### src/rtl/wb_port_scheduler.sv
// -----------------------------------------------------------------------------
// wb_port_scheduler
//   Shares the single register-file write port between three result
//   producers: ALU, memory load unit and FPU. Each producer has a one-entry
//   slot. Every cycle one occupied slot is granted. The grant is turned into
//   registered write-mux controls for the next cycle.
//
// Ports
//   clk, reset_n          clock, asynchronous active-low reset
//   alu_valid/ready/rd/data             ALU result handshake and payload
//   mem_valid/ready/rd/data             load result handshake and payload
//   fpu_valid/ready/rd/fmt/data         FPU result handshake and payload (Q15, 64b)
//   wb_src                write-mux select (000 u32, 001 i32, 010 ALU,
//                         100 MEM, 110 fp32)
//   wb_alu_res, wb_mem_data, wb_fpu_res held operands to the write mux
//   wb_addr, wb_en        register-file write address and enable
//   fmt_err               one-cycle pulse when an illegal FPU format is granted
// -----------------------------------------------------------------------------
module wb_port_scheduler #(
    parameter int MAX_WAIT = 3,
    parameter int AW       = 5
) (
    input  logic          clk,
    input  logic          reset_n,
    input  logic          alu_valid,
    output logic          alu_ready,
    input  logic [AW-1:0] alu_rd,
    input  logic [31:0]   alu_data,
    input  logic          mem_valid,
    output logic          mem_ready,
    input  logic [AW-1:0] mem_rd,
    input  logic [31:0]   mem_data,
    input  logic          fpu_valid,
    output logic          fpu_ready,
    input  logic [AW-1:0] fpu_rd,
    input  logic [1:0]    fpu_fmt,
    input  logic [63:0]   fpu_data,
    output logic [2:0]    wb_src,
    output logic [31:0]   wb_alu_res,
    output logic [31:0]   wb_mem_data,
    output logic [63:0]   wb_fpu_res,
    output logic [AW-1:0] wb_addr,
    output logic          wb_en,
    output logic          fmt_err
);
    localparam logic [2:0] MAX_W   = 3'(MAX_WAIT);
    localparam logic [2:0] SRC_U32 = 3'b000;
    localparam logic [2:0] SRC_I32 = 3'b001;
    localparam logic [2:0] SRC_ALU = 3'b010;
    localparam logic [2:0] SRC_MEM = 3'b100;
    localparam logic [2:0] SRC_F32 = 3'b110;

    // Slot state
    logic          alu_occ_q, alu_occ_d, mem_occ_q, mem_occ_d, fpu_occ_q, fpu_occ_d;
    logic [AW-1:0] alu_rd_q, alu_rd_d, mem_rd_q, mem_rd_d, fpu_rd_q, fpu_rd_d;
    logic [31:0]   alu_data_q, alu_data_d, mem_data_q, mem_data_d;
    logic [63:0]   fpu_data_q, fpu_data_d;
    logic [1:0]    fpu_fmt_q, fpu_fmt_d;
    logic [2:0]    alu_cnt_q, alu_cnt_d, mem_cnt_q, mem_cnt_d, fpu_cnt_q, fpu_cnt_d;

    // Output registers
    logic [2:0]    wb_src_q, wb_src_d;
    logic [31:0]   wb_alu_res_q, wb_alu_res_d, wb_mem_data_q, wb_mem_data_d;
    logic [63:0]   wb_fpu_res_q, wb_fpu_res_d;
    logic [AW-1:0] wb_addr_q, wb_addr_d;
    logic          wb_en_q, wb_en_d, fmt_err_q, fmt_err_d;

    logic alu_aged, mem_aged, fpu_aged, any_aged;
    logic gnt_alu, gnt_mem, gnt_fpu;
    logic alu_acc, mem_acc, fpu_acc;

    // Arbitration: aged slots form the candidate set when any exist. Within
    // the candidate set, the base order MEM > FPU > ALU applies.
    always_comb begin
        alu_aged = alu_occ_q && (alu_cnt_q == MAX_W);
        mem_aged = mem_occ_q && (mem_cnt_q == MAX_W);
        fpu_aged = fpu_occ_q && (fpu_cnt_q == MAX_W);
        any_aged = alu_aged || mem_aged || fpu_aged;
        if (any_aged) begin
            gnt_mem = mem_aged;
            gnt_fpu = fpu_aged && !mem_aged;
            gnt_alu = alu_aged && !mem_aged && !fpu_aged;
        end else begin
            gnt_mem = mem_occ_q;
            gnt_fpu = fpu_occ_q && !mem_occ_q;
            gnt_alu = alu_occ_q && !mem_occ_q && !fpu_occ_q;
        end
    end

    // A granted slot frees up this edge, so it can take a new entry at the
    // same time. The readys are masked while reset is asserted.
    assign alu_ready = reset_n && (!alu_occ_q || gnt_alu);
    assign mem_ready = reset_n && (!mem_occ_q || gnt_mem);
    assign fpu_ready = reset_n && (!fpu_occ_q || gnt_fpu);

    assign alu_acc = alu_valid && alu_ready;
    assign mem_acc = mem_valid && mem_ready;
    assign fpu_acc = fpu_valid && fpu_ready;

    // Slot update. Any accept lands in an empty or just-granted slot, so the
    // wait counter restarts at 0.
    always_comb begin
        alu_occ_d  = alu_acc || (alu_occ_q && !gnt_alu);
        mem_occ_d  = mem_acc || (mem_occ_q && !gnt_mem);
        fpu_occ_d  = fpu_acc || (fpu_occ_q && !gnt_fpu);
        alu_rd_d   = alu_acc ? alu_rd   : alu_rd_q;
        alu_data_d = alu_acc ? alu_data : alu_data_q;
        mem_rd_d   = mem_acc ? mem_rd   : mem_rd_q;
        mem_data_d = mem_acc ? mem_data : mem_data_q;
        fpu_rd_d   = fpu_acc ? fpu_rd   : fpu_rd_q;
        fpu_data_d = fpu_acc ? fpu_data : fpu_data_q;
        fpu_fmt_d  = fpu_acc ? fpu_fmt  : fpu_fmt_q;

        alu_cnt_d = 3'd0;
        if (!alu_acc && alu_occ_q && !gnt_alu)
            alu_cnt_d = (alu_cnt_q == MAX_W) ? alu_cnt_q : alu_cnt_q + 3'd1;
        mem_cnt_d = 3'd0;
        if (!mem_acc && mem_occ_q && !gnt_mem)
            mem_cnt_d = (mem_cnt_q == MAX_W) ? mem_cnt_q : mem_cnt_q + 3'd1;
        fpu_cnt_d = 3'd0;
        if (!fpu_acc && fpu_occ_q && !gnt_fpu)
            fpu_cnt_d = (fpu_cnt_q == MAX_W) ? fpu_cnt_q : fpu_cnt_q + 3'd1;
    end

    // Output stage. Only the granted source's operand register loads. An
    // illegal FPU format still consumes the slot but leaves wb_src alone.
    always_comb begin
        wb_src_d      = wb_src_q;
        wb_alu_res_d  = wb_alu_res_q;
        wb_mem_data_d = wb_mem_data_q;
        wb_fpu_res_d  = wb_fpu_res_q;
        wb_addr_d     = wb_addr_q;
        wb_en_d       = 1'b0;
        fmt_err_d     = 1'b0;
        if (gnt_mem) begin
            wb_src_d      = SRC_MEM;
            wb_mem_data_d = mem_data_q;
            wb_addr_d     = mem_rd_q;
            wb_en_d       = (mem_rd_q != '0);
        end else if (gnt_fpu) begin
            wb_fpu_res_d = fpu_data_q;
            wb_addr_d    = fpu_rd_q;
            case (fpu_fmt_q)
                2'b00:   wb_src_d = SRC_U32;
                2'b01:   wb_src_d = SRC_I32;
                2'b10:   wb_src_d = SRC_F32;
                default: wb_src_d = wb_src_q;
            endcase
            fmt_err_d = (fpu_fmt_q == 2'b11);
            wb_en_d   = (fpu_rd_q != '0) && (fpu_fmt_q != 2'b11);
        end else if (gnt_alu) begin
            wb_src_d     = SRC_ALU;
            wb_alu_res_d = alu_data_q;
            wb_addr_d    = alu_rd_q;
            wb_en_d      = (alu_rd_q != '0);
        end
    end

    always_ff @(posedge clk or negedge reset_n) begin
        if (!reset_n) begin
            alu_occ_q     <= 1'b0;
            mem_occ_q     <= 1'b0;
            fpu_occ_q     <= 1'b0;
            alu_rd_q      <= '0;
            mem_rd_q      <= '0;
            fpu_rd_q      <= '0;
            alu_data_q    <= '0;
            mem_data_q    <= '0;
            fpu_data_q    <= '0;
            fpu_fmt_q     <= '0;
            alu_cnt_q     <= '0;
            mem_cnt_q     <= '0;
            fpu_cnt_q     <= '0;
            wb_src_q      <= SRC_ALU;
            wb_alu_res_q  <= '0;
            wb_mem_data_q <= '0;
            wb_fpu_res_q  <= '0;
            wb_addr_q     <= '0;
            wb_en_q       <= 1'b0;
            fmt_err_q     <= 1'b0;
        end else begin
            alu_occ_q     <= alu_occ_d;
            mem_occ_q     <= mem_occ_d;
            fpu_occ_q     <= fpu_occ_d;
            alu_rd_q      <= alu_rd_d;
            mem_rd_q      <= mem_rd_d;
            fpu_rd_q      <= fpu_rd_d;
            alu_data_q    <= alu_data_d;
            mem_data_q    <= mem_data_d;
            fpu_data_q    <= fpu_data_d;
            fpu_fmt_q     <= fpu_fmt_d;
            alu_cnt_q     <= alu_cnt_d;
            mem_cnt_q     <= mem_cnt_d;
            fpu_cnt_q     <= fpu_cnt_d;
            wb_src_q      <= wb_src_d;
            wb_alu_res_q  <= wb_alu_res_d;
            wb_mem_data_q <= wb_mem_data_d;
            wb_fpu_res_q  <= wb_fpu_res_d;
            wb_addr_q     <= wb_addr_d;
            wb_en_q       <= wb_en_d;
            fmt_err_q     <= fmt_err_d;
        end
    end

    assign wb_src      = wb_src_q;
    assign wb_alu_res  = wb_alu_res_q;
    assign wb_mem_data = wb_mem_data_q;
    assign wb_fpu_res  = wb_fpu_res_q;
    assign wb_addr     = wb_addr_q;
    assign wb_en       = wb_en_q;
    assign fmt_err     = fmt_err_q;
endmodule

### config.mk
export PLATFORM = asap7
export DESIGN_NAME = wb_port_scheduler
export DESIGN_NICKNAME = d
export VERILOG_FILES = /design/src/rtl/wb_port_scheduler.sv
export SDC_FILE = /design/constraint.sdc
export NUM_CORES = 1
export LEC_CHECK = 0
export BUFFER_PORTS_ARGS = -buffer_cell BUFx3_ASAP7_75t_R
export CELL_PAD_IN_SITES_DETAIL_PLACEMENT = 1
export CELL_PAD_IN_SITES_GLOBAL_PLACEMENT = 2
export CORE_MARGIN = 1
export CORE_UTILIZATION = 41
export CORNER = TC
export DETAILED_ROUTE_END_ITERATION = 12
export HOLD_SLACK_MARGIN = 6.0
export PLACE_DENSITY_LB_ADDON = 0.1
export SKIP_LAST_GASP = 1
export SYNTH_ARGS = -nofsm -noshare
export SYNTH_HDL_FRONTEND = slang
export SYNTH_SLANG_ARGS = --single-unit
### constraint.sdc
# times in ps, capacitances in fF
create_clock -name clk -period 850 [get_ports clk]
set_clock_uncertainty 5 [all_clocks]
set_input_delay 170 -clock clk [delete_from_list [all_inputs] [get_ports clk]]
set_output_delay 170 -clock clk [all_outputs]
set_load 5 [all_outputs]
==> qor.log, run 1 <==
INFO  finish         finish.instance_area=236um2
INFO  logic_synthesis synth_fa_ha_area_share=0%
INFO  logic_synthesis xor_xnor_fraction_of_synth_area=0.0836%
INFO  grt            grt_util_all_layers=9.57%
INFO  logic_synthesis netlist.area_leader.share=58.3%
INFO  logic_synthesis synthArstFlopShare=100%
INFO  worst_setup_path timing.critical_path.from_type=flip-flop
INFO  worst_setup_path worst-setup-path-type=reg2out
INFO  hold_path      whs_endpoint=wb_fpu_res[42]$_DFFE_PN0P_
INFO  worst_setup_path regToRegEndpoint=alu_rd_q[2]$_DFFE_PN0P_
INFO  placement      port_buffers=290
INFO  floorplan      fp.dieArea=558um2
INFO  logic_synthesis ys.flop_type=DFFASRHQNx1_ASAP7_75t_R
INFO  worst_setup_path critical_path_s_top_delay_family=buffers and inverters
INFO  clocking       clock_sink_count=295
INFO  hold_path      timing.hold.worst.start=wb_fpu_res[42]$_DFFE_PN0P_
INFO  finish         finalNetCount=1858
INFO  finish         final_layout_size_suffix_gt1_share=26.7%
INFO  grt            grt.overflow.total=0
INFO  logic_synthesis post_synth_and_or_nand_nor_area_fraction=14.5%
INFO  pwr            sequentialPowerShare=40.6%
INFO  pwr            combinational_share_of_power=42.1%
INFO  worst_setup_path r2r.worst_path.cells=6
INFO  grt            maximum_number_of_pins_on_one_net_before_global_route_repair=119
INFO  worst_setup_path crit-reg2reg-launch=fpu_cnt_q[0]$_DFFE_PN0P_
INFO  outcome        status=completed
INFO  clocking       post_cts_resize_count=0
INFO  pwr            power.ir.vdd_worst=4.02mV
INFO  logic_synthesis dominant_combinational_cell_family_by_area_after_synthesis=compound AO/OA/AOI/OAI gates
INFO  detailed_routing route.layer.m2.wl=1750um
INFO  timing         grt_setup_unrepaired=false
INFO  logic_synthesis synth_top_cells_by_count=DFFASRHQNx1_ASAP7_75t_R (295), INVx1_ASAP7_75t_R (153), NAND2x1_ASAP7_75t_R (146), OA21x2_ASAP7_75t_R (105), AO32x1_ASAP7_75t_R (80)
INFO  worst_setup_path worst-r2r-setup-slack=329ps
INFO  floorplan      floorplan.rows=79
INFO  logic_synthesis ys_ff_latch=295
INFO  placement      hpwl=3050um
INFO  clocking       library_cell_used_as_clock_root_buffer=BUFx8_ASAP7_75t_R
INFO  pwr            switching_share=38.3%
INFO  hold_path      whs_path_depth=1
INFO  timing         timing_hold_violations_final=0
INFO  grt            first_pass_grt_wire_length=6910um
INFO  clocking       cts_tree=built
INFO  timing         totalNegativeSetupSlack=0ps
INFO  detailed_routing detail_route.iter0.violations=383
INFO  floorplan      start_util=41.6%
INFO  detailed_routing detail-route-antenna-nets=0
INFO  placement      routabilityCongestion=0.526
INFO  logic_synthesis yosysSeqAreaShare=58.3%
INFO  logic_synthesis netlist_instances=1182
INFO  finish         antennaDiodeCount=0
INFO  detailed_routing dr_total_vias=13200
INFO  flow_run       maximum_capacitance_violations=0
INFO  grt            first_global_vias=12200
INFO  floorplan      die_width=23.6um
INFO  placement      dpl-instance-area=228um2
INFO  clocking       hold_buffers=0
INFO  detailed_routing firstDrtPassIters=4
INFO  timing         finalMaxSlewViolations=0
INFO  worst_setup_path end_kind=primary output
INFO  pwr            switching_power=0.703mW
INFO  timing         finalWorstPathRequiredPeriod=624ps
INFO  clocking       cts_setup_buffers=0
INFO  timing         ratio_of_final_minimum_period_to_clock_period=73.4%
INFO  worst_setup_path critPathArrivalTime=449ps
INFO  logic_synthesis synth_compound_area_share=19.6%
INFO  pwr            power.leakage=150nW
INFO  worst_setup_path worst-endpoint-required=675ps
INFO  floorplan      ios=291
INFO  timing         finalSetupViolations=0
INFO  detailed_routing routed_wire_length_per_instance=2.42um
INFO  pwr            p_per_area=7790mW/mm2
INFO  clocking       clk-insertion-delay-late=89ps
INFO  pwr            power.share.clock=17.3%
INFO  logic_synthesis synthesis.area_per_instance=0.162um2
INFO  clocking       cts_max_path_buffers=3
INFO  hold_path      worstHoldPathType=reg2reg
INFO  logic_synthesis post-synth-top-count-cell=DFFASRHQNx1_ASAP7_75t_R
INFO  clocking       cts.reportedPaths.clkPinSlew=17ps
INFO  worst_setup_path max_stage_delay=85ps
INFO  detailed_routing detail_route.vias_per_cell=7.02
INFO  worst_setup_path cp.buffers_inverters=3
INFO  worst_setup_path crit_slowest_cell=DFFASRHQNx1_ASAP7_75t_R
INFO  logic_synthesis yosysWarnings=1
INFO  timing         highest_clock_rate=1600MHz
INFO  logic_synthesis count_of_distinct_cell_types_in_the_synthesized_netlist=33
INFO  detailed_routing m4_length=402um
INFO  detailed_routing routed-wl-m3=2150um
INFO  logic_synthesis netlist_area=192um2
INFO  clocking       cts_inserted_buffers=18
INFO  clocking       level_count_of_the_clock_h_tree=1
INFO  timing         max-slew-margin-rel=13.8%
INFO  timing         tightestPinTransition=276ps
INFO  floorplan      floorplan.core_area=461um2
INFO  pwr            p_int=1.14mW
INFO  finish         area_growth_syn_to_layout=23.1%
INFO  worst_setup_path timing.critical_path.fanout_max=73
INFO  logic_synthesis netlist.top_cell.by_area=DFFASRHQNx1_ASAP7_75t_R
INFO  detailed_routing number_of_design_rule_violations_left_after_detail_routing=0
INFO  worst_setup_path cp_cell_sequence=INVx1 -> AO31x2 -> OAI21x1 -> AO21x2 -> BUFx3 -> AND2x2 -> BUFx3
INFO  logic_synthesis synth_top_cells_by_area=DFFASRHQNx1_ASAP7_75t_R (58%), NAND2x1_ASAP7_75t_R (6.7%), OA21x2_ASAP7_75t_R (5.6%)
INFO  worst_setup_path crit_path_frequent_cell=BUFx3_ASAP7_75t_R
INFO  floorplan      die_h=23.6um
INFO  detailed_routing drt-total-wl=4540um
## worst max-delay path by stage
stage                     cells past startpoint                 from                          to
after floorplan                               5              reset_n                   alu_ready
after global routing                          7  alu_occ_q$_DFF_PN0_                   fpu_ready
after CTS                                     7  alu_occ_q$_DFF_PN0_                   fpu_ready
after global placement                        5              reset_n  fpu_data_q[12]$_DFFE_PN0P_
after detailed placement                      5              reset_n   fpu_data_q[5]$_DFFE_PN0P_
final                                         7  alu_occ_q$_DFF_PN0_                   fpu_ready
## registers in the layout, summed over array words and instances, names as in the netlist
register	count
fpu_cnt_q	3
fpu_fmt_q	2
mem_occ_q	1
alu_occ_q	1
wb_en	1
wb_mem_data	32
alu_cnt_q	3
mem_data_q	32
fpu_rd_q	5
wb_addr	5
wb_src	3
mem_rd_q	5
wb_alu_res	32
wb_fpu_res	64
fpu_data_q	64
alu_rd_q	5
mem_cnt_q	3
alu_data_q	32
fpu_occ_q	1
fmt_err	1
## per-stage QoR
| step | setup slack, ps | total power [mW] | util, % | hold WS [ps] | instances |
|---|---|---|---|---|---|
| global route | 213 | 1.90 | 51.2 | 53.4 | 1876 |
| CTS | 230 | 1.85 | 51.1 | 52.7 | 1875 |
| floorplan | 361 | 1.31 | - | 51.1 | 1476 |
| finish | 226 | 1.84 | 51.2 | 51.9 | 1876 |
| detailed placement | 295 | 1.53 | 49.6 | 53.1 | 1845 |
| global placement | 302 | 1.53 | 49.6 | 52.9 | 1845 |
## layer usage
layer	vias to the layer above	share of wire, %	global-route usage, %
M1	4702	-	-
M2	7510	39	22.6
M3	759	47	18.9
M4	190	8.9	2.98
M5	0	5.1	2.74
M6	0	0	0
M7	-	0	0
## worst reg2reg max path, stage by stage (launching register included)
cell and delay (ps):
DFFASRHQNx1_ASAP7_75t_R 71, OR2x2_ASAP7_75t_R 33, OR3x1_ASAP7_75t_R 45, AND4x1_ASAP7_75t_R 42, BUFx3_ASAP7_75t_R 74, OA211x2_ASAP7_75t_R 157, OA22x2_ASAP7_75t_R 71
## cells by family after synthesis
group	count (synthesis)
AOI/OAI and AO/OA	324
and+or+nand+nor	315
DFF	295
buffers and inverters	246
xor gates and xnor gates	1
other	1
## area by class of cell
| cell class | instances | area, um2 |
|---|---|---|
| inverters | 154 | 6.75 |
| clock buffers | 27 | 7.01 |
| repair buffers | 304 | 27.2 |
| multi-input cells | 640 | 65.5 |
| fillers | 2959 | 225 |
| clock inverters | 3 | 0.292 |
| tie cells | 295 | 12.9 |
| well taps | 158 | 4.61 |
| flip-flops and latches | 295 | 112 |
## power groups by stage
stage | clock (mW) | combinational (mW) | sequential, mW
after floorplan | 0 | 0.574 | 0.740
after global placement | 0 | 0.771 | 0.754
after detailed placement | 0 | 0.778 | 0.757
after CTS | 0.323 | 0.780 | 0.748
after global routing | 0.335 | 0.810 | 0.757
final | 0.318 | 0.774 | 0.747
## cell usage in the layout, fill, tap and decap left out, types with 72 or more instances in the layout
| master | count |
|---|---|
| OA21x2_ASAP7_75t_R | 105 |
| BUFx3_ASAP7_75t_R | 299 |
| NAND2x1_ASAP7_75t_R | 146 |
| AND3x1_ASAP7_75t_R | 74 |
| DFFASRHQNx1_ASAP7_75t_R | 295 |
| NOR2x1_ASAP7_75t_R | 76 |
| AO32x1_ASAP7_75t_R | 80 |
| INVx1_ASAP7_75t_R | 153 |
| TIEHIx1_ASAP7_75t_R | 295 |
| AOI21x1_ASAP7_75t_R | 72 |
Power figures use the tool's default switching activity.
==> run 2, diff against run 1 <==
- ABC_AREA: not set -> 1
- CORE_UTILIZATION: 41 -> 38
- clock period: 850 -> 650 ps (I/O delays scaled with it)
==> qor.log, run 2 <==
INFO  outcome        status=completed
INFO  detailed_routing firstDrtPassIters=3 [-1]
INFO  finish         final_cell_mix=INVx1_ASAP7_75t_R (364), DFFASRHQNx1_ASAP7_75t_R (295), TIEHIx1_ASAP7_75t_R (295)
INFO  worst_setup_path worst-r2r-setup-slack=195ps [-134 ps]
INFO  detailed_routing detail-route-antenna-nets=0 [unchanged]
INFO  finish         most_common_cell_after_layout_fill_and_taps_aside=INVx1_ASAP7_75t_R
INFO  clocking       library_cell_used_as_clock_root_buffer=BUFx8_ASAP7_75t_R
INFO  finish         finalNetCount=2160 [+16%]
INFO  floorplan      floorplan.rows=86 [+8.9%]
INFO  grt            maximum_number_of_pins_on_one_net_before_global_route_repair=157 [+32%]
INFO  logic_synthesis count_of_distinct_cell_types_in_the_synthesized_netlist=27 [-18%]
INFO  placement      dpl-instance-area=248um2 [+8.7%]
INFO  hold_path      worstHoldPathType=in2async
INFO  timing         highest_clock_rate=1970MHz
INFO  clocking       cts_tree=built
INFO  finish         antennaDiodeCount=0 [unchanged]
INFO  timing         max-slew-margin-rel=5.08% [-8.7 points]
INFO  logic_synthesis netlist.top_cell.by_area=DFFASRHQNx1_ASAP7_75t_R
INFO  logic_synthesis synthesis.area_per_instance=0.143um2 [-12%]
INFO  logic_synthesis netlist_instances=1469 [+24%]
INFO  pwr            post-layout-total-power=2.40mW [+31%]
INFO  detailed_routing routed_wire_length_per_instance=2.05um [-15%]
INFO  finish         final.fill_count=3662 [+24%]
INFO  logic_synthesis post-synth-top-count-cell=INVx1_ASAP7_75t_R
INFO  floorplan      start_util=38.5% [-3.2 points]
INFO  detailed_routing drt-total-wl=4500um [-0.90%]
INFO  clocking       clock_sink_count=295 [unchanged]
INFO  clocking       level_count_of_the_clock_h_tree=1 [unchanged]
INFO  finish         finish.instance_area=256um2 [+8.5%]
INFO  worst_setup_path critical_path_s_top_delay_family=compound AO/OA/AOI/OAI gates
INFO  grt            first_global_vias=13300 [+9.2%]
INFO  placement      placedCellCount=2160 [+17%]
INFO  timing         timing_hold_violations_final=0 [unchanged]
INFO  clocking       post_cts_resize_count=0 [unchanged]
INFO  timing         finalWorstPathRequiredPeriod=507ps
INFO  worst_setup_path timing.critical_path.fanout_max=10 [-86%]
INFO  worst_setup_path regToRegEndpoint=fpu_data_q[40]$_DFFE_PN0P_
INFO  logic_synthesis netlist.area_leader.share=53.4% [-4.9 points]
INFO  floorplan      ios=291 [unchanged]
INFO  worst_setup_path timing.critical_path.from=mem_cnt_q[0]$_DFF_PN0_
INFO  worst_setup_path crit-reg2reg-launch=mem_cnt_q[0]$_DFF_PN0_
INFO  placement      pre_cts_ws=193ps [-102 ps]
INFO  floorplan      die_width=25.5um [+7.8%]
INFO  clocking       clk-insertion-delay-late=89ps [about the same]
INFO  finish         area_growth_syn_to_layout=22.3%
INFO  logic_synthesis synthArstFlopShare=100% [unchanged]
INFO  clocking       cts.reportedPaths.clkPinSlew=18ps [about the same]
INFO  floorplan      fp.dieArea=649um2 [+16%]
INFO  timing         finalMaxSlewViolations=0 [unchanged]
INFO  worst_setup_path timing.critical_path.from_type=flip-flop
INFO  timing         tightestPinTransition=304ps [+27.9 ps]
INFO  pwr            power.leakage=157nW [+4.8%]
INFO  timing         totalNegativeSetupSlack=0ps [unchanged]
INFO  worst_setup_path max_stage_delay=73ps [-12 ps]
INFO  clocking       cts_inserted_buffers=18 [unchanged]
INFO  worst_setup_path critPathArrivalTime=372ps [-77 ps]
INFO  worst_setup_path crit_slowest_cell=DFFASRHQNx1_ASAP7_75t_R
INFO  flow_run       maximum_capacitance_violations=0 [unchanged]
INFO  pwr            power.ir.vdd_worst=2.33mV [-42%]
INFO  worst_setup_path cp_cell_sequence=NOR2x2 -> NAND3x2 -> INVx2 -> AOI21x1 -> OAI21x1 -> INVx1 -> BUFx3
INFO  detailed_routing detail_route.iter0.violations=208 [-46%]
INFO  clocking       cts_setup_buffers=0 [unchanged]
INFO  worst_setup_path worst-endpoint-required=515ps [-160 ps]
INFO  logic_synthesis yosysSeqAreaShare=53.4% [-4.9 points]
INFO  clocking       cts_max_path_buffers=3 [unchanged]
INFO  placement      routabilityCongestion=0.543 [+3.2%]
INFO  grt            first_pass_grt_wire_length=7090um [+2.5%]
INFO  pwr            p_per_area=9390mW/mm2 [+21%]
INFO  logic_synthesis ys_ff_latch=295 [unchanged]
INFO  floorplan      die_h=25.5um [+7.8%]
INFO  finish         post-route-util=47.1% [-4.2 points]
INFO  logic_synthesis synth_top_cells_by_count=INVx1_ASAP7_75t_R (367), DFFASRHQNx1_ASAP7_75t_R (295), NOR2x1_ASAP7_75t_R (273), OAI21x1_ASAP7_75t_R (168), AO21x1_ASAP7_75t_R (135)
INFO  timing         fin_worst_hold_slack=37.7ps [-14.2 ps]
INFO  grt            grt_util_all_layers=8.41% [-1.2 points]
INFO  worst_setup_path crit_cells=7 [unchanged]
INFO  placement      port_buffers=290 [unchanged]
INFO  floorplan      floorplan.core_area=544um2 [+18%]
INFO  logic_synthesis synth_top_cells_by_area=DFFASRHQNx1_ASAP7_75t_R (53%), NOR2x1_ASAP7_75t_R (11%), OAI21x1_ASAP7_75t_R (9.4%)
INFO  finish         fin_cells=2193 [+17%]
INFO  logic_synthesis ys.flop_type=DFFASRHQNx1_ASAP7_75t_R
INFO  timing         finalWorstSetupSlack=143ps [-83.0 ps]
INFO  timing         ratio_of_final_minimum_period_to_clock_period=77.9%
INFO  worst_setup_path worst-setup-path-type=reg2out
INFO  placement      hpwl=3100um [+1.7%]
INFO  worst_setup_path end_kind=primary output
INFO  worst_setup_path cp.buffers_inverters=3 [unchanged]
INFO  detailed_routing detail_route.vias_per_cell=6.14 [-12%]
INFO  grt            grt.overflow.total=0 [unchanged]
INFO  finish         final_layout_size_suffix_gt1_share=18.0% [-8.7 points]
INFO  clocking       hold_buffers=0 [unchanged]
INFO  logic_synthesis netlist_area=209um2 [+9.2%]
INFO  logic_synthesis yosysWarnings=1 [unchanged]
INFO  worst_setup_path endpoint_of_the_worst_setup_timing_path=fpu_ready
INFO  detailed_routing dr_total_vias=13500 [+2.4%]
INFO  timing         grt_setup_unrepaired=false
INFO  worst_setup_path r2r.worst_path.cells=9 [+3]
INFO  detailed_routing number_of_design_rule_violations_left_after_detail_routing=0 [unchanged]
INFO  timing         finalSetupViolations=0 [unchanged]
run 2: area by class of cell:
class | instances | area, um2 | share of cell area [%]
Multi-Input combinational cell | 724 | 75.1 | 29.3
Tie cell | 295 | 12.9 | 5.04
Inverter | 373 | 16.5 | 6.43
Clock buffer | 23 | 6.42 | 2.51
Clock inverter | 8 | 0.816 | 0.319
Timing Repair Buffer | 303 | 27.5 | 10.7
Tap cell | 172 | 5.02 | 1.96
Sequential cell | 295 | 112 | 43.7
run 2: kinds of logic after synthesis:
logic type	after synthesis	share of synthesized area (%)
compound gates	322	16.0
xor+xnor	3	0.230
buf+inv	449	10.7
flops	295	53.4
other cells	1	0.0209
simple gates	399	19.6
run 2: layer usage:
metal / part of all wire [%] / global-route usage, % / up-vias / wire length, um
M4: 8.2 / 2.32 / 191 / 368
M6: 0 / 0 / 0 / 0
M2: 41 / 20.1 / 7538 / 1830
M1: - / - / 5165 / -
M5: 5.1 / 2.64 / 4 / 231
M7: 0 / 0 / - / 0
M3: 46 / 16.4 / 575 / 2070
run 2: worst min path at each step:
stage	startpoint	end	slack (ps)	cells past startpoint
finish	reset_n	wb_mem_data[19]$_DFFE_PN0P_	38	1
global route	reset_n	wb_mem_data[19]$_DFFE_PN0P_	35	1
CTS	mem_data[18]	mem_data_q[18]$_DFFE_PN0P_	46	3
detailed placement	wb_src[2]$_DFFE_PN0P_	wb_src[2]$_DFFE_PN0P_	53	1
global placement	wb_src[2]$_DFFE_PN0P_	wb_src[2]$_DFFE_PN0P_	53	1
floorplan	wb_src[2]$_DFFE_PN0P_	wb_src[2]$_DFFE_PN0P_	50	1
run 2: power breakdown:
| group | switching [mW] | internal [mW] | total, mW | leakage (nW) |
|---|---|---|---|---|
| registers | 0.120 | 0.798 | 0.917 | 51.3 |
| logic | 0.659 | 0.413 | 1.07 | 94.6 |
| clock network | 0.199 | 0.215 | 0.414 | 11.0 |
==> run 3, diff against run 2 <==
- clock period: 650 -> 520 ps (I/O delays scaled with it)
==> qor.log, run 3 (synthesized netlist as in run 2, its figures left out) <==
INFO  outcome        status=finished with violations
INFO  outcome        violations_in_the_final_reports=slew limit, setup timing
INFO  worst_setup_path end_kind=flip-flop
INFO  worst_setup_path worst-endpoint-required=594ps [+79 ps]
INFO  detailed_routing detail-route-antenna-nets=0 [unchanged]
INFO  timing         finalWorstSetupSlack=-26.8ps [-170 ps]
INFO  clocking       cts_inserted_buffers=18 [unchanged]
INFO  timing         ratio_of_final_minimum_period_to_clock_period=105%
INFO  pwr            switching_power=1.22mW [+24%]
INFO  worst_setup_path crit-reg2reg-launch=alu_cnt_q[0]$_DFFE_PN0P_
INFO  timing         finalSetupViolations=6 [+6]
INFO  timing         timing_hold_violations_final=0 [unchanged]
INFO  pwr            combinational_share_of_power=44.6% [about the same]
INFO  clocking       clock_sink_count=295 [unchanged]
INFO  grt            first_pass_grt_wire_length=7150um [+0.85%]
INFO  clocking       cts_tree=built
INFO  pwr            switching_share=40.3% [-0.41 points]
INFO  finish         final_layout_size_suffix_gt1_share=18.0% [unchanged]
INFO  worst_setup_path timing.critical_path.fanout_max=137 [+127]
INFO  pwr            power.leakage=156nW [-0.37%]
INFO  detailed_routing route.layer.m2.wl=1830um [+0.11%]
INFO  worst_setup_path timing.critical_path.from=alu_cnt_q[0]$_DFFE_PN0P_
INFO  floorplan      floorplan.core_area=544um2 [unchanged]
INFO  clocking       library_cell_used_as_clock_root_buffer=BUFx8_ASAP7_75t_R
INFO  floorplan      ios=291 [unchanged]
INFO  pwr            sequentialPowerShare=38.1% [about the same]
INFO  clocking       hold_buffers=0 [unchanged]
INFO  placement      hpwl=3160um [+2.0%]
INFO  grt            use_m3=16.7% [+0.35 points]
INFO  finish         finalNetCount=2160 [unchanged]
INFO  detailed_routing detail_route.iter0.violations=253 [+22%]
INFO  timing         fin_worst_hold_slack=11.0ps [-26.8 ps]
INFO  clocking       post_cts_resize_count=0 [unchanged]
INFO  clocking       cts_max_path_buffers=3 [unchanged]
INFO  pwr            post-layout-total-power=3.02mW [+26%]
INFO  detailed_routing detail_route.vias_per_cell=6.13 [-0.19%]
INFO  timing         max-slew-margin-rel=-47.6% [-53 points]
INFO  detailed_routing routed_wire_length_per_instance=2.08um [+1.3%]
INFO  pwr            power.ir.vdd_worst=3.86mV [+66%]
INFO  detailed_routing routed-wl-m3=2130um [+3.0%]
INFO  finish         area_growth_syn_to_layout=22.2%
INFO  grt            use_m4=2.14% [-0.18 points]
INFO  finish         antennaDiodeCount=0 [unchanged]
INFO  clocking       level_count_of_the_clock_h_tree=1 [unchanged]
INFO  timing         tightestPinTransition=472ps [+169 ps]
INFO  detailed_routing dr_total_vias=13400 [-0.19%]
INFO  worst_setup_path critPathArrivalTime=621ps [+249 ps]
INFO  placement      pre_cts_ws=104ps [-89.2 ps]
INFO  grt            global_route.usage.m2=20.2% [about the same]
INFO  placement      placedCellCount=2162 [+0.093%]
INFO  grt            first_global_vias=13300 [+0.24%]
INFO  pwr            p_int=1.80mW [+26%]
INFO  grt            grt.overflow.total=0 [unchanged]
INFO  hold_path      worstHoldPathType=in2async
INFO  worst_setup_path worst-setup-path-type=reg2reg
INFO  grt            global_route.peak_usage_layer=M2
INFO  finish         most_common_cell_after_layout_fill_and_taps_aside=INVx1_ASAP7_75t_R
INFO  pwr            power.share.clock=17.3% [about the same]
INFO  placement      routabilityCongestion=0.552 [+1.6%]
INFO  floorplan      floorplan.rows=86 [unchanged]
INFO  floorplan      fp.dieArea=649um2 [unchanged]
INFO  finish         final.fill_count=3607 [-1.5%]
INFO  clocking       cts_setup_buffers=0 [unchanged]
INFO  grt            maximum_number_of_pins_on_one_net_before_global_route_repair=138 [-12%]
INFO  floorplan      die_width=25.5um [unchanged]
INFO  finish         fin_cells=2193 [unchanged]
INFO  finish         final_cell_mix=INVx1_ASAP7_75t_R (364), DFFASRHQNx1_ASAP7_75t_R (295), TIEHIx1_ASAP7_75t_R (295), BUFx3_ASAP7_75t_R (295), NOR2x1_ASAP7_75t_R (273)
INFO  timing         highest_clock_rate=1830MHz
INFO  clocking       clk-insertion-delay-late=89ps [about the same]
INFO  detailed_routing firstDrtPassIters=4 [+1]
INFO  grt            grt_util_all_layers=8.51% [+0.091 points]
INFO  timing         finalMaxSlewViolations=114 [+114]
INFO  timing         grt_setup_unrepaired=false
INFO  timing         totalNegativeSetupSlack=-148ps [-148 ps]
INFO  detailed_routing number_of_design_rule_violations_left_after_detail_routing=0 [unchanged]
INFO  detailed_routing m4_length=358um [-2.7%]
INFO  placement      port_buffers=290 [unchanged]
INFO  detailed_routing drt-total-wl=4560um [+1.3%]
INFO  timing         finalWorstPathRequiredPeriod=547ps
INFO  floorplan      die_h=25.5um [unchanged]
INFO  floorplan      start_util=38.5% [unchanged]
INFO  flow_run       maximum_capacitance_violations=0 [unchanged]
INFO  worst_setup_path timing.critical_path.from_type=flip-flop
INFO  clocking       cts.reportedPaths.clkPinSlew=16ps [-2 ps]
INFO  pwr            p_per_area=11800mW/mm2 [+26%]
-- run 3: critical path, stage by stage (launching register included) --
cell and delay, ps:
DFFASRHQNx1_ASAP7_75t_R 77, NOR2x1_ASAP7_75t_R 34, NAND2x1_ASAP7_75t_R 20, OAI21x1_ASAP7_75t_R 13
AOI21x1_ASAP7_75t_R 24, BUFx10_ASAP7_75t_R 38, NOR3x1_ASAP7_75t_R 136, NAND2x1_ASAP7_75t_R 40
OAI21x1_ASAP7_75t_R 16
-- run 3: power by group through the flow --
stage | combinational, mW | clock (mW) | sequential, mW
floorplan | 1.01 | 0 | 1.14
global placement | 1.34 | 0 | 1.16
detailed placement | 1.35 | 0 | 1.16
CTS | 1.36 | 0.533 | 1.15
global route | 1.41 | 0.553 | 1.16
finish | 1.35 | 0.522 | 1.15
-- run 3: layer usage --
metal,up-vias,part of all wire (%)
M7,-,0
M6,0,0
M5,4,5.1
M4,183,7.9
M3,601,47
M2,7495,40
M1,5165,-
-- run 3: final cells by class --
class	instances	area (um2)	share of cell area (%)
Multi-Input combinational cell	724	75.1	29.4
Tap cell	172	5.02	1.96
Clock buffer	28	7.01	2.74
Tie cell	295	12.9	5.05
Sequential cell	295	112	43.7
Timing Repair Buffer	303	27.1	10.6
Inverter	373	16.5	6.44
Clock inverter	3	0.277	0.108
-- run 3: worst paths after layout --
path                                          endpoint  slack [ps]  cells past startpoint
max                             wb_addr[2]$_DFFE_PN0P_         -27                      8
min                        wb_mem_data[19]$_DFFE_PN0P_          11                      1
max reg2reg                     wb_addr[2]$_DFFE_PN0P_         -27                      8
min reg2reg                      wb_src[0]$_DFFE_PN0P_          52                      1
max in group asynchronous   fpu_data_q[13]$_DFFE_PN0P_         240                      3
min in group clk            alu_data_q[27]$_DFFE_PN0P_          24                      3
-- run 3: metrics by stage --
step                utilization (%)  instance area [um2]
CTS                            47.0                  256
floorplan                         -                  222
detailed placement             45.7                  248
finish                         47.0                  256
global route                   47.0                  256
global placement               45.7                  248
